`src/rtl/idct_block_arbiter.sv`:
```
// idct_block_arbiter: shares one row-serial 8x8 IDCT core between N_REQ requester
// streams. A requester is granted round-robin for a whole block. Its 8 rows are
// fed to the core, then the core's 8 result rows are forwarded downstream,
// tagged with the owning requester ID and a last-row flag.
module idct_block_arbiter #(
    parameter int unsigned N_REQ = 4,
    parameter int unsigned WIN   = 12,
    parameter int unsigned WOUT  = 9,
    parameter int unsigned IDW   = 2
) (
    input  logic                   clock,
    input  logic                   reset_n,
    input  logic [N_REQ*8*WIN-1:0] s_tdata,
    input  logic [N_REQ-1:0]       s_tvalid,
    output logic [N_REQ-1:0]       s_tready,
    output logic [8*WIN-1:0]       core_tdata,
    output logic                   core_tvalid,
    input  logic                   core_tready,
    input  logic [8*WOUT-1:0]      core_rdata,
    input  logic                   core_rvalid,
    output logic                   core_rready,
    output logic [8*WOUT-1:0]      m_tdata,
    output logic                   m_tvalid,
    input  logic                   m_tready,
    output logic [IDW-1:0]         m_tid,
    output logic                   m_tlast,
    output logic                   busy,
    output logic [15:0]            blk_count
);

    typedef enum logic [1:0] {
        StIdle,
        StFeed,
        StDrain
    } state_e;

    state_e         state_q, state_d;
    logic [IDW-1:0] rr_ptr_q, rr_ptr_d;
    logic [IDW-1:0] grant_q, grant_d;
    logic [2:0]     in_cnt_q, in_cnt_d;
    logic [2:0]     out_cnt_q, out_cnt_d;
    logic [15:0]    blk_count_q, blk_count_d;

    logic [8*WIN-1:0] s_rows [N_REQ];
    logic             arb_found;
    logic [IDW-1:0]   arb_pick;
    logic [IDW-1:0]   scan_idx;

    // (base + off) mod N_REQ; both operands are already below N_REQ.
    function automatic logic [IDW-1:0] wrap_add(input logic [IDW-1:0] base,
                                                input int unsigned off);
        int unsigned sum;
        sum = 32'(base) + off;
        if (sum >= N_REQ) begin
            sum = sum - N_REQ;
        end
        return IDW'(sum);
    endfunction

    // Split the flat requester bus into one row per requester.
    always_comb begin
        for (int unsigned r = 0; r < N_REQ; r++) begin
            s_rows[r] = s_tdata[r*8*WIN +: 8*WIN];
        end
    end

    // Round-robin search: first valid requester at or after rr_ptr wins.
    always_comb begin
        arb_found = 1'b0;
        arb_pick  = '0;
        scan_idx  = '0;
        for (int unsigned i = 0; i < N_REQ; i++) begin
            scan_idx = wrap_add(rr_ptr_q, i);
            if (!arb_found && s_tvalid[scan_idx]) begin
                arb_found = 1'b1;
                arb_pick  = scan_idx;
            end
        end
    end

    // Next-state logic and the pass-through handshake muxing.
    always_comb begin
        state_d     = state_q;
        rr_ptr_d    = rr_ptr_q;
        grant_d     = grant_q;
        in_cnt_d    = in_cnt_q;
        out_cnt_d   = out_cnt_q;
        blk_count_d = blk_count_q;
        s_tready    = '0;
        core_tvalid = 1'b0;
        core_tdata  = '0;
        core_rready = 1'b0;
        m_tvalid    = 1'b0;
        m_tdata     = '0;
        m_tlast     = 1'b0;

        unique case (state_q)
            StIdle: begin
                if (arb_found) begin
                    grant_d  = arb_pick;
                    rr_ptr_d = wrap_add(arb_pick, 1);
                    state_d  = StFeed;
                end
            end
            StFeed: begin
                // Grant is held for the whole block, even across s_tvalid gaps.
                core_tvalid        = s_tvalid[grant_q];
                core_tdata         = s_rows[grant_q];
                s_tready[grant_q]  = core_tready;
                if (core_tvalid && core_tready) begin
                    in_cnt_d = in_cnt_q + 3'd1;
                    if (in_cnt_q == 3'd7) begin
                        state_d = StDrain;
                    end
                end
            end
            StDrain: begin
                m_tvalid    = core_rvalid;
                m_tdata     = core_rdata;
                core_rready = m_tready;
                m_tlast     = (out_cnt_q == 3'd7);
                if (m_tvalid && m_tready) begin
                    out_cnt_d = out_cnt_q + 3'd1;
                    if (out_cnt_q == 3'd7) begin
                        state_d     = StIdle;
                        blk_count_d = blk_count_q + 16'd1;
                    end
                end
            end
            default: begin
                state_d = StIdle;
            end
        endcase
    end

    // State registers with synchronous active-low reset.
    always_ff @(posedge clock) begin
        if (!reset_n) begin
            state_q     <= StIdle;
            rr_ptr_q    <= '0;
            grant_q     <= '0;
            in_cnt_q    <= '0;
            out_cnt_q   <= '0;
            blk_count_q <= '0;
        end else begin
            state_q     <= state_d;
            rr_ptr_q    <= rr_ptr_d;
            grant_q     <= grant_d;
            in_cnt_q    <= in_cnt_d;
            out_cnt_q   <= out_cnt_d;
            blk_count_q <= blk_count_d;
        end
    end

    assign m_tid     = grant_q;
    assign busy      = (state_q != StIdle);
    assign blk_count = blk_count_q;

endmodule
```
`config.mk`:
```
export PLATFORM = ihp-sg13g2
export DESIGN_NAME = idct_block_arbiter
export DESIGN_NICKNAME = d
export VERILOG_FILES = /design/src/rtl/idct_block_arbiter.sv
export SDC_FILE = /design/constraint.sdc
export NUM_CORES = 1
export LEC_CHECK = 0
export BUFFER_PORTS_ARGS = -buffer_cell sg13g2_buf_4
export CAP_MARGIN = 20
export CORE_AREA = 18 18 209 212
export DETAILED_ROUTE_END_ITERATION = 10
export DIE_AREA = 0 0 227 230
export GPL_TIMING_DRIVEN = 0
export MAX_ROUTING_LAYER = Metal4
export PLACE_DENSITY = 0.64
export SETUP_SLACK_MARGIN = 0.2
export SLEW_MARGIN = 20
export SYNTH_ARGS = -nofsm -noshare
export SYNTH_HDL_FRONTEND = slang
export SYNTH_SLANG_ARGS = --single-unit
```
`constraint.sdc`:
```
create_clock -name clock -period 1.3 [get_ports clock]
set_input_delay 0.13 -clock clock [delete_from_list [all_inputs] [get_ports clock]]
set_output_delay 0.13 -clock clock [all_outputs]
set_load 0.05 [all_outputs]
```
Word-level counts from Yosys, hierarchy flattened
Index checks and enable logic that the tools add are counted.
- add/subtract/negate cells: 12
- reduce and logical (&&, ||, !) cells: 16
- bitwise operators: 2
- mux-type cells: 41
- equal/unequal tests: 9
- order comparisons: 12
- operators by type and width (cell ; number):
    2-to-1 mux 96 bit ; 3
    binary-select mux 96 bit (select 2 bit) ; 1
    2-to-1 mux 72 bit ; 1
    2-to-1 mux 2 bit ; 14
    adder 16 x 1 -> 16 bit, second input constant ; 1
    >= comparator 3 bit, second input constant ; 5
    < comparator 2 x 3 -> 1 bit, second input constant ; 5
    2-to-1 mux 1 bit ; 14
    binary-select mux 1 bit (select 2 bit) ; 5
    inequality test 2 bit, second input constant ; 5
    subtractor 2 x 1 -> 2 bit, second input constant ; 5
    adder 2 x 1 -> 3 bit, second input constant ; 2
    adder 2 x 2 -> 3 bit, second input constant ; 2
    adder 3 x 1 -> 3 bit, second input constant ; 2
    equality test 3 bit, second input constant ; 2
    logical AND 1 bit ; 6
    case mux 2 bit (3 select lines) ; 1
    AND reduction 2 bit ; 3
    AND reduction 5 bit ; 1
    bitwise AND 4 bit ; 1
    2-to-1 mux 4 bit ; 1
    >= comparator 2 x 3 -> 1 bit, second input constant ; 1
    zero test 1 bit ; 3
    NOT 2 -> 3 bit ; 1
    other kinds (7) ; 7
- input port bits: 465
- register bits: 28
- output and inout bits: 195
- word-level logic and storage cells: 98

Longest topological paths before layout
Gate-level depths: netlist (run 1).
- depth in word-level cells: 17
- depth in mapped cells: 6
- gate-level depth less buffers: 5

Worst setup path after synthesis (run 1)
OpenSTA, ideal clock, no wires.
- kind: register to output
- start: reg grant_q[0] (netlist: m_tid[0])
- end: out s_tready[1]
- arrival: 1.445 ns
- slack: -0.275 ns
- stages on the path, launching flop included: 5
- buffers on the path: 2
- data required time: 1.170 ns
- path through: dfrbpq_1 buf_1 buf_2 inv_1 nor4_1
- cells in the longest elaborated chain, start to end: 6
- elaborated cells on any way between the ends: 7
- those cells by class: order compare: 2; mux: 3; bitwise: 1; reduce/logical: 1
- RTL lines (item ; RTL line ; source):
    start, declared ; 39 ; logic [IDW-1:0] grant_q, grant_d;
    start signal, assigned ; 148 ; grant_q <= grant_d;
    < comparator 2 x 3 -> 1 bit (implied by the code) or >= comparator 2 x 1 -> 1 bit (tied branches) ; 109 ; s_tready[grant_q] = core_tready;
    logical AND 1 bit (implied by the code) ; 109 ;
    2-to-1 mux 1 bit (implied by the code) ; 109 ;
    demux 1 bit (select 2 bit) (*) ; 109 ;
    bitwise AND 4 bit (no line) (*) ; n/a ;
    2-to-1 mux 4 bit (*) ; 97 ; unique case (state_q)
    end, declared ; 15 ; output logic [N_REQ-1:0] s_tready,
Every way passes the cells marked *; elsewhere a longest branch is shown, timed or not.

Final worst setup path (run 1)
- start: reg grant_q[0] (netlist: m_tid[0])
- end: out core_tdata[45]
- cells in the longest elaborated chain, start to end: 5
- RTL lines (item ; RTL line ; source):
    NOT 2 -> 3 bit (implied by the code) ; 108 ; core_tdata = s_rows[grant_q];
    binary-select mux 96 bit (select 2 bit) ; 108 ;
    2-to-1 mux 96 bit (implied by the code) (2 in a row) ; 108 ;
    2-to-1 mux 96 bit ; 97 ;
    end, declared ; 16 ; output logic [8*WIN-1:0] core_tdata,
No other way between the ends. The select of a mux whose other input is x is not followed.

==> impl_metrics.json, run 1 <==
{
  "antenna_found_initial": 0,
  "drive_above_1_share_pct": 66.7,
  "fin_crit_sh_pct": 96.8,
  "synth.largest_area_cell": "mux4_1",
  "vdd_drop_max_mv": 3.95,
  "path_class": "reg -> out",
  "ys_ff_latch": 28,
  "dpl_cell_area_um2": 18600,
  "nets": 1723,
  "relSlewSlack_pct": 90.3,
  "core_um2": 36700,
  "wl_metal2_um": 30200,
  "power_density_nw_per_um2": 241,
  "fin_cells": 1259,
  "clock-sinks": 28,
  "grt_first_pass_wirelength_um": 74000,
  "path_cells": "buf_8, buf_16, buf_8, buf_16, mux4_1, and2_1, buf_8",
  "clock_skew_ns": 0.00259,
  "slowest_delay_ns": 0.24,
  "cpMostUsedCell": "buf_8",
  "hold_viol": 0,
  "utilization_pct": 63.6,
  "first_iter_violations": 529,
  "hold_slack_ns": 0.256,
  "setup_viol": 0,
  "worst-slew-pin-transition_ns": 0.243,
  "synthTopCellsByArea": "mux4_1 (44%), and2_1 (19%), dfrbpq_1 (16%)",
  "synthCells": 477,
  "grt_pass1_vias": 7278,
  "startpoint_type": "register",
  "cp_slowest_cell": "mux4_1",
  "clkTransAtPathRegs_ns": 0.03,
  "fin_crit_ns": 1.26,
  "htreeDepth": 2,
  "drv_fanout": 0,
  "wire_per_inst_um": 46.4,
  "wirelength_um": 58400,
  "fp.dieW_um": 227,
  "cap_violations": 0,
  "viasPerCell": 5.74,
  "dr.pass1.iters": 4,
  "stdcell_area_um2": 23400,
  "syn_area_per_cell_um2": 17.5,
  "crit_arrival_ns": 1.13,
  "port_buffers": 657,
  "dpl.hpwl_um": 51400,
  "die_h_um": 230,
  "netlist_area_um2": 8330,
  "grt_usage_pct": 18.8,
  "areaGrowthSynthToFinish_pct": 181,
  "cp-end-kind": "primary output",
  "final_antenna_net_count": 0,
  "yosysMostFrequentCell": "and2_1",
  "overflow": 0,
  "ys.flop_type": "dfrbpq_1",
  "status": "finished clean",
  "ios": 660,
  "crit_fanout": 8,
  "num_rows": 51,
  "rsz0062_at_grt": "true",
  "grt_max_degree": 9,
  "synth_common_cells": "and2_1 (179), mux4_1 (97), buf_1 (37), dfrbpq_1 (28), nor2_1 (28)",
  "yosysTopAreaCellShare_pct": 44.4,
  "dieArea_um2": 52200,
  "initial_core_util_pct": 22.7,
  "ys_seq_area_share_pct": 16.5,
  "gp_congestion": 0.794,
  "dpl.cell_count": 1203,
  "num_vias": 7225,
  "slew_viol_final": 0,
  "post-place-ws_ns": -0.588,
  "synth_cell_types": 30,
  "wl_metal3_um": 26400,
  "clk_latency_ns": 0.14,
  "fmax_mhz": 795,
  "numCtsBuffers": 5,
  "worst_slack_ns": 0.0417,
  "power.leakage_nw": 1220,
  "hold_class": "in -> reg",
  "dr_wl_metal4_um": 1800,
  "clock_path_buffers": 2,
  "nWellTaps": 0,
  "setup-tns-final_ns": 0,
  "n_antenna_cell": 0,
  "clockRootBuffer": "buf_8",
  "route.detailed.drc": 0,
  "power_mw": 5.64,
  "yosys_warnings": 1,
  "cts_tree": "done",
  "cp.required_ns": 1.17
}
report_power, final:
part           total, mW  internal, mW  switching (mW)
logic               3.91          2.49            1.42
registers           1.20          1.19          0.0111
clock network      0.518         0.310           0.207
total               5.64          3.99            1.64
critical path, delay by kind of cell, from the launching register on:
family	cells	cell delay (ns)
muxes	1	0.24
DFF	1	0.20
buffers and inverters	5	0.44
and+or+nand+nor	1	0.11
worst paths after layout:
kind / start / endpoint / slack (ns) / cells after the start
hold / removal: reset_n / blk_count[11] / 0.26 / 2
hold reg to reg: out_cnt_q[2] / out_cnt_q[2] / 0.34 / 2
setup reg to reg: out_cnt_q[1] / blk_count[13] / 0.11 / 7
setup / recovery: m_tid[0] / core_tdata[45] / 0.04 / 7
layer usage:
layer | part of all wire, % | vias to the layer above | global-route usage (%)
Metal5 | 0 | - | -
Metal4 | 3.1 | 0 | 0.256
Metal3 | 45 | 219 | 22.3
Metal2 | 52 | 3591 | 32.6
Metal1 | - | 3415 | -
area by class of cell:
cell class                 instances  area [µm²]
sequential                        28        1400
multi-input combinational        389        6620
inverter                          10        59.9
tie                               28         203
fill                            1727       13400
timing repair buffer             747       13600
clock buffer                       8         140
buffer                            49        1360
what timing repair did:
action                     in CTS  in global routing
setup buffers                  31                 17
hold buffers                    0                  0
setup endpoints to repair     192                190
resized for setup             353                109
pin swaps                      81                 98
state kept, by name, indices dropped and copies added (netlist names):
| register | cells |
|---|---|
| rr_ptr_q | 2 |
| in_cnt_q | 3 |
| blk_count | 16 |
| m_tid | 2 |
| state_q | 2 |
| out_cnt_q | 3 |
cells by family (layout without fill, tap and decap cells):
kind of cell | count (synthesis) | in the layout | share of synthesized area [%]
xor gates and xnor gates | 20 | 20 | 3.49
AOI/OAI and AO/OA | 17 | 17 | 2.03
DFF | 28 | 28 | 16.5
and+or+nand+nor | 252 | 252 | 27.5
buffers and inverters | 59 | 814 | 5.42
muxes | 100 | 100 | 45.0
other | 1 | 28 | 0.0871
layout by cell type (no fill, tap or decap), types with 13 or more instances in the layout:
cell type	synthesis	final
buf_4	1	488
buf_8	1	220
and2_1	179	147
mux4_1	97	97
buf_16	0	55
and2_2	0	32
buf_1	37	30
tiehi	1	28
nor2_1	28	24
dfrbpq_2	0	15
dfrbpq_1	28	13
Power figures use the tool's default switching activity.
==> run 2, diff against run 1 <==
ABC_AREA = 0   (was unset)
REMOVE_ABC_BUFFERS = 1   (was unset)
==> impl_metrics.json, run 2 (same netlist as run 1, synthesis figures left out) <==
{
  "status": "finished clean",
  "power.leakage_nw": 1240,
  "first_iter_violations": 420,
  "core_um2": 36700,
  "final_common_cell": "buf_4",
  "grt_first_pass_wirelength_um": 74500,
  "initial_core_util_pct": 22.7,
  "cap_violations": 0,
  "mostFrequentLayoutCells": "buf_4 (500), buf_8 (208), and2_1 (150)",
  "dr_wl_metal4_um": 2060,
  "overflow": 0,
  "clkTransAtPathRegs_ns": 0.03,
  "wire_per_inst_um": 45.9,
  "viasPerCell": 5.61,
  "dpl.cell_count": 1189,
  "num_vias": 6980,
  "crit_fanout": 8,
  "wl_metal3_um": 23900,
  "nWellTaps": 0,
  "num_rows": 51,
  "clockRootBuffer": "buf_8",
  "wl_metal2_um": 31200,
  "path_class": "reg -> out",
  "die_h_um": 230,
  "nets": 1712,
  "setup_viol": 0,
  "cpLargestDelayFamily": "buffers and inverters",
  "regArea_um2": 1380,
  "slowest_delay_ns": 0.24,
  "cp_slowest_cell": "mux4_1",
  "grt_pass1_vias": 7352,
  "reg2reg_from": "state_q[0]",
  "relSlewSlack_pct": 91.0,
  "reg2reg_depth": 8,
  "clk_latency_ns": 0.15,
  "reg2reg_slack_ns": 0.09,
  "power_density_nw_per_um2": 239,
  "crit_arrival_ns": 1.09,
  "worst-slew-pin-transition_ns": 0.227,
  "fillCellCount": 1750,
  "path_cells": "buf_8, buf_16, buf_16, buf_16, mux4_1, and2_1, buf_8",
  "dpl.hpwl_um": 51000,
  "drv_fanout": 0,
  "hold_class": "in -> reg",
  "hold_viol": 0,
  "clock-sinks": 28,
  "clock_skew_ns": 0.00362,
  "fin_crit_sh_pct": 94.1,
  "drive_above_1_share_pct": 66.0,
  "endpoint": "core_tdata[0]",
  "fin_crit_ns": 1.22,
  "route.detailed.drc": 0,
  "grt_max_degree": 9,
  "rr_endpoint": "blk_count[12]",
  "areaGrowthSynthToFinish_pct": 173,
  "numCtsBuffers": 5,
  "largest_register_ffs": 16,
  "multiInputGateArea_um2": 6620,
  "fp.dieW_um": 227,
  "htreeDepth": 2,
  "startpoint_type": "register",
  "antenna_found_initial": 0,
  "port_buffers": 659,
  "grt_usage_pct": 18.9,
  "cp.buffers_inverters": 5,
  "cp.depth": 7,
  "cts_tree": "done",
  "fmax_mhz": 817,
  "hold_slack_ns": 0.174,
  "ios": 660,
  "vdd_drop_max_mv": 8.24,
  "dr.pass1.iters": 4,
  "critPathLaunch": "m_tid[0]",
  "cp-end-kind": "primary output",
  "rsz0062_at_grt": "true",
  "wirelength_um": 57200,
  "cpMostUsedCell": "buf_16",
  "dieArea_um2": 52200,
  "holdBufCountCts": 0,
  "cp.required_ns": 1.17,
  "power_mw": 5.45,
  "gp_congestion": 0.820,
  "final_antenna_net_count": 0,
  "slew_viol_final": 0,
  "clock_path_buffers": 2,
  "fin_cells": 1245,
  "n_antenna_cell": 0,
  "setup-tns-final_ns": 0
}
==> run 2: cell count changes in the layout (fill, tap and decap cells not counted) <==
cell	before	now
buf_4	488	500
and2_1	147	150
buf_8	220	208
and2_2	32	29
buf_2	11	15
dfrbpq_2	15	5
buf_16	55	45
a21oi_1	7	6
dfrbpq_1	13	23
buf_1	30	22
a21oi_2	0	1
==> run 2: final cells by class <==
type / count / share of cell area [%]
clock buffer: 5 / 0.518
inverter: 10 / 0.263
multi-input combinational: 389 / 29.1
sequential: 28 / 6.07
tie: 28 / 0.893
timing repair buffer: 785 / 63.2
==> run 2: worst min-delay path by stage <==
stage	startpoint	endpoint	slack (ns)	cells after the start
2_1_floorplan	reset_n	blk_count[10]	0.22	1
3_3_place_gp	reset_n	blk_count[10]	0.32	2
3_5_place_dp	in_cnt_q[1]	in_cnt_q[1]	0.32	2
4_1_cts	reset_n	blk_count[11]	0.17	2
5_1_grt	reset_n	state_q[1]	0.17	2
6_report	reset_n	blk_count[11]	0.17	2
==> run 2: layer usage <==
layer	global-route usage (%)	part of all wire, %	vias up
Metal5	-	0	-
Metal4	0.597	3.6	0
Metal3	20.7	42	145
Metal2	35.1	55	3445
Metal1	-	-	3390
==> run 2: power by group <==
part	switching, mW	total [mW]	internal [mW]
Sequential	0.0108	1.20	1.19
Clock	0.207	0.492	0.284
Combinational	1.37	3.76	2.39
==> run 2: stage by stage <==
stage | setup slack [ns] | utilization [%] | instance area, µm²
floorplan | -2.94 | - | 8130
global placement | -3.77 | 48.2 | 17700
detailed placement | -0.719 | 49.6 | 18200
CTS | 0.0714 | 59.9 | 22000
global route | 0.00423 | 62.0 | 22800
finish | 0.0764 | 62.0 | 22800
==> run 2: repair_timing <==
item,CTS,global route
setup buffers,34,17
resized for setup,408,78
setup endpoints to repair,197,191
pin swaps,102,56
==> run 3, diff against run 2 <==
PLACE_DENSITY = 0.7   (was 0.64)
==> impl_metrics.json, run 3 (same netlist as run 1, synthesis figures left out) <==
{
  "top_layer": "Metal4",
  "fin_cells": 1240,
  "clk_latency_ns": 0.14,
  "clock-sinks": 28,
  "path_class": "reg -> out",
  "largest_register_ffs": 16,
  "final_antenna_net_count": 0,
  "wl_metal2_um": 30200,
  "wirelength_um": 55400,
  "htreeDepth": 2,
  "overflow": 0,
  "clock_skew_ns": 0.000555,
  "wire_per_inst_um": 44.7,
  "dr.pass1.iters": 5,
  "dieArea_um2": 52200,
  "rsz0062_at_grt": "true",
  "cap_violations": 0,
  "stdcell_area_um2": 22400,
  "route.detailed.drc": 0,
  "dpl_cell_area_um2": 18200,
  "fin_crit_ns": 1.28,
  "power_density_nw_per_um2": 240,
  "numCtsBuffers": 5,
  "mostFrequentLayoutCells": "buf_4 (502), buf_8 (204), and2_1 (153)",
  "port_buffers": 659,
  "setup-tns-final_ns": 0,
  "drive_above_1_share_pct": 65.5,
  "num_rows": 51,
  "clkTransAtPathRegs_ns": 0.03,
  "slew_viol_final": 0,
  "crit_arrival_ns": 1.15,
  "final_common_cell": "buf_4",
  "grt_max_degree": 9,
  "fin_crit_sh_pct": 98.2,
  "vdd_drop_max_mv": 7.54,
  "n_antenna_cell": 0,
  "dpl.hpwl_um": 49000,
  "dpl.cell_count": 1189,
  "nWellTaps": 0,
  "wl_metal3_um": 23000,
  "worst-slew-pin-transition_ns": 0.221,
  "antenna_found_initial": 0,
  "ios": 660,
  "grt_usage_pct": 18.2,
  "path_cells": "buf_8, buf_16, buf_16, buf_16, mux4_1, and2_1, buf_8",
  "die_h_um": 230,
  "clock_path_buffers": 2,
  "cp-end-kind": "primary output",
  "hold_class": "in -> reg",
  "areaGrowthSynthToFinish_pct": 169,
  "grt_pass1_vias": 7278,
  "setup_viol": 0,
  "core_um2": 36700,
  "num_vias": 6970,
  "crit_fanout": 8,
  "cpMostUsedCell": "buf_16",
  "grt_first_pass_wirelength_um": 72600,
  "slowest_delay_ns": 0.26,
  "startpoint_type": "register",
  "cp.required_ns": 1.17,
  "power.leakage_nw": 1250,
  "cp_slowest_cell": "mux4_1",
  "hold_viol": 0,
  "relSlewSlack_pct": 91.2,
  "status": "finished clean",
  "fillCellCount": 1773,
  "gp_congestion": 0.815,
  "dr_wl_metal4_um": 2270,
  "nets": 1707,
  "initial_core_util_pct": 22.7,
  "holdBufCountCts": 0,
  "drv_fanout": 0,
  "clockRootBuffer": "buf_8",
  "fp.dieW_um": 227,
  "viasPerCell": 5.62,
  "fmax_mhz": 784,
  "cts_tree": "done",
  "first_iter_violations": 507
}
-- run 3: changes by cell type in the layout (fill, tap and decap cells not counted), sizes merged --
cell / delta
buf: -5
-- run 3: power breakdown --
part	internal (mW)	switching (mW)	total, mW
sequential	1.19	0.0137	1.21
combinational	2.31	1.36	3.68
clock	0.284	0.196	0.481
-- run 3: critical path, delay by kind of cell (launching register included) --
kind / cells / cell delay, ns
buf+inv: 5 / 0.41
mux: 1 / 0.26
flops: 1 / 0.22
simple gates: 1 / 0.11
-- run 3: area by class of cell --
type / count / area, µm² / area share [%]
timing repair buffer: 780 / 14000 / 62.6
multi-input combinational: 389 / 6600 / 29.5
sequential: 28 / 1380 / 6.18
tie: 28 / 203 / 0.907
clock buffer: 5 / 118 / 0.527
inverter: 10 / 56.2 / 0.251
-- run 3: path summary, 6_finish.rpt --
path | from | endpoint | slack (ns) | cells past startpoint
worst max register to register | m_tid[0] | state_q[1] | 0.13 | 6
worst max-delay path | m_tid[0] | core_tdata[65] | 0.02 | 7
worst min register to register | in_cnt_q[1] | in_cnt_q[1] | 0.34 | 2
worst min-delay path | reset_n | blk_count[11] | 0.17 | 2
-- run 3: routing by layer --
metal,vias to the layer above,track usage [%]
Metal5,-,-
Metal4,0,0.640
Metal1,3370,-
Metal2,3431,33.8
Metal3,169,19.7
-- run 3: what timing repair did --
action                     CTS  global route
setup buffers               28            18
setup endpoints to repair  196           188
pin swaps                   67            81
gates resized for setup    369            89
-- run 3: per-stage QoR --
stage	util [%]	hold WS, ns	power, mW	worst slack (ns)
floorplan	-	0.217	3.17	-2.94
global placement	48.2	0.321	4.66	-3.64
detailed placement	49.6	0.321	4.12	-0.503
CTS	58.5	0.166	5.25	0.0278
global route	61.0	0.165	5.52	-0.0238
finish	61.0	0.171	5.36	0.0237
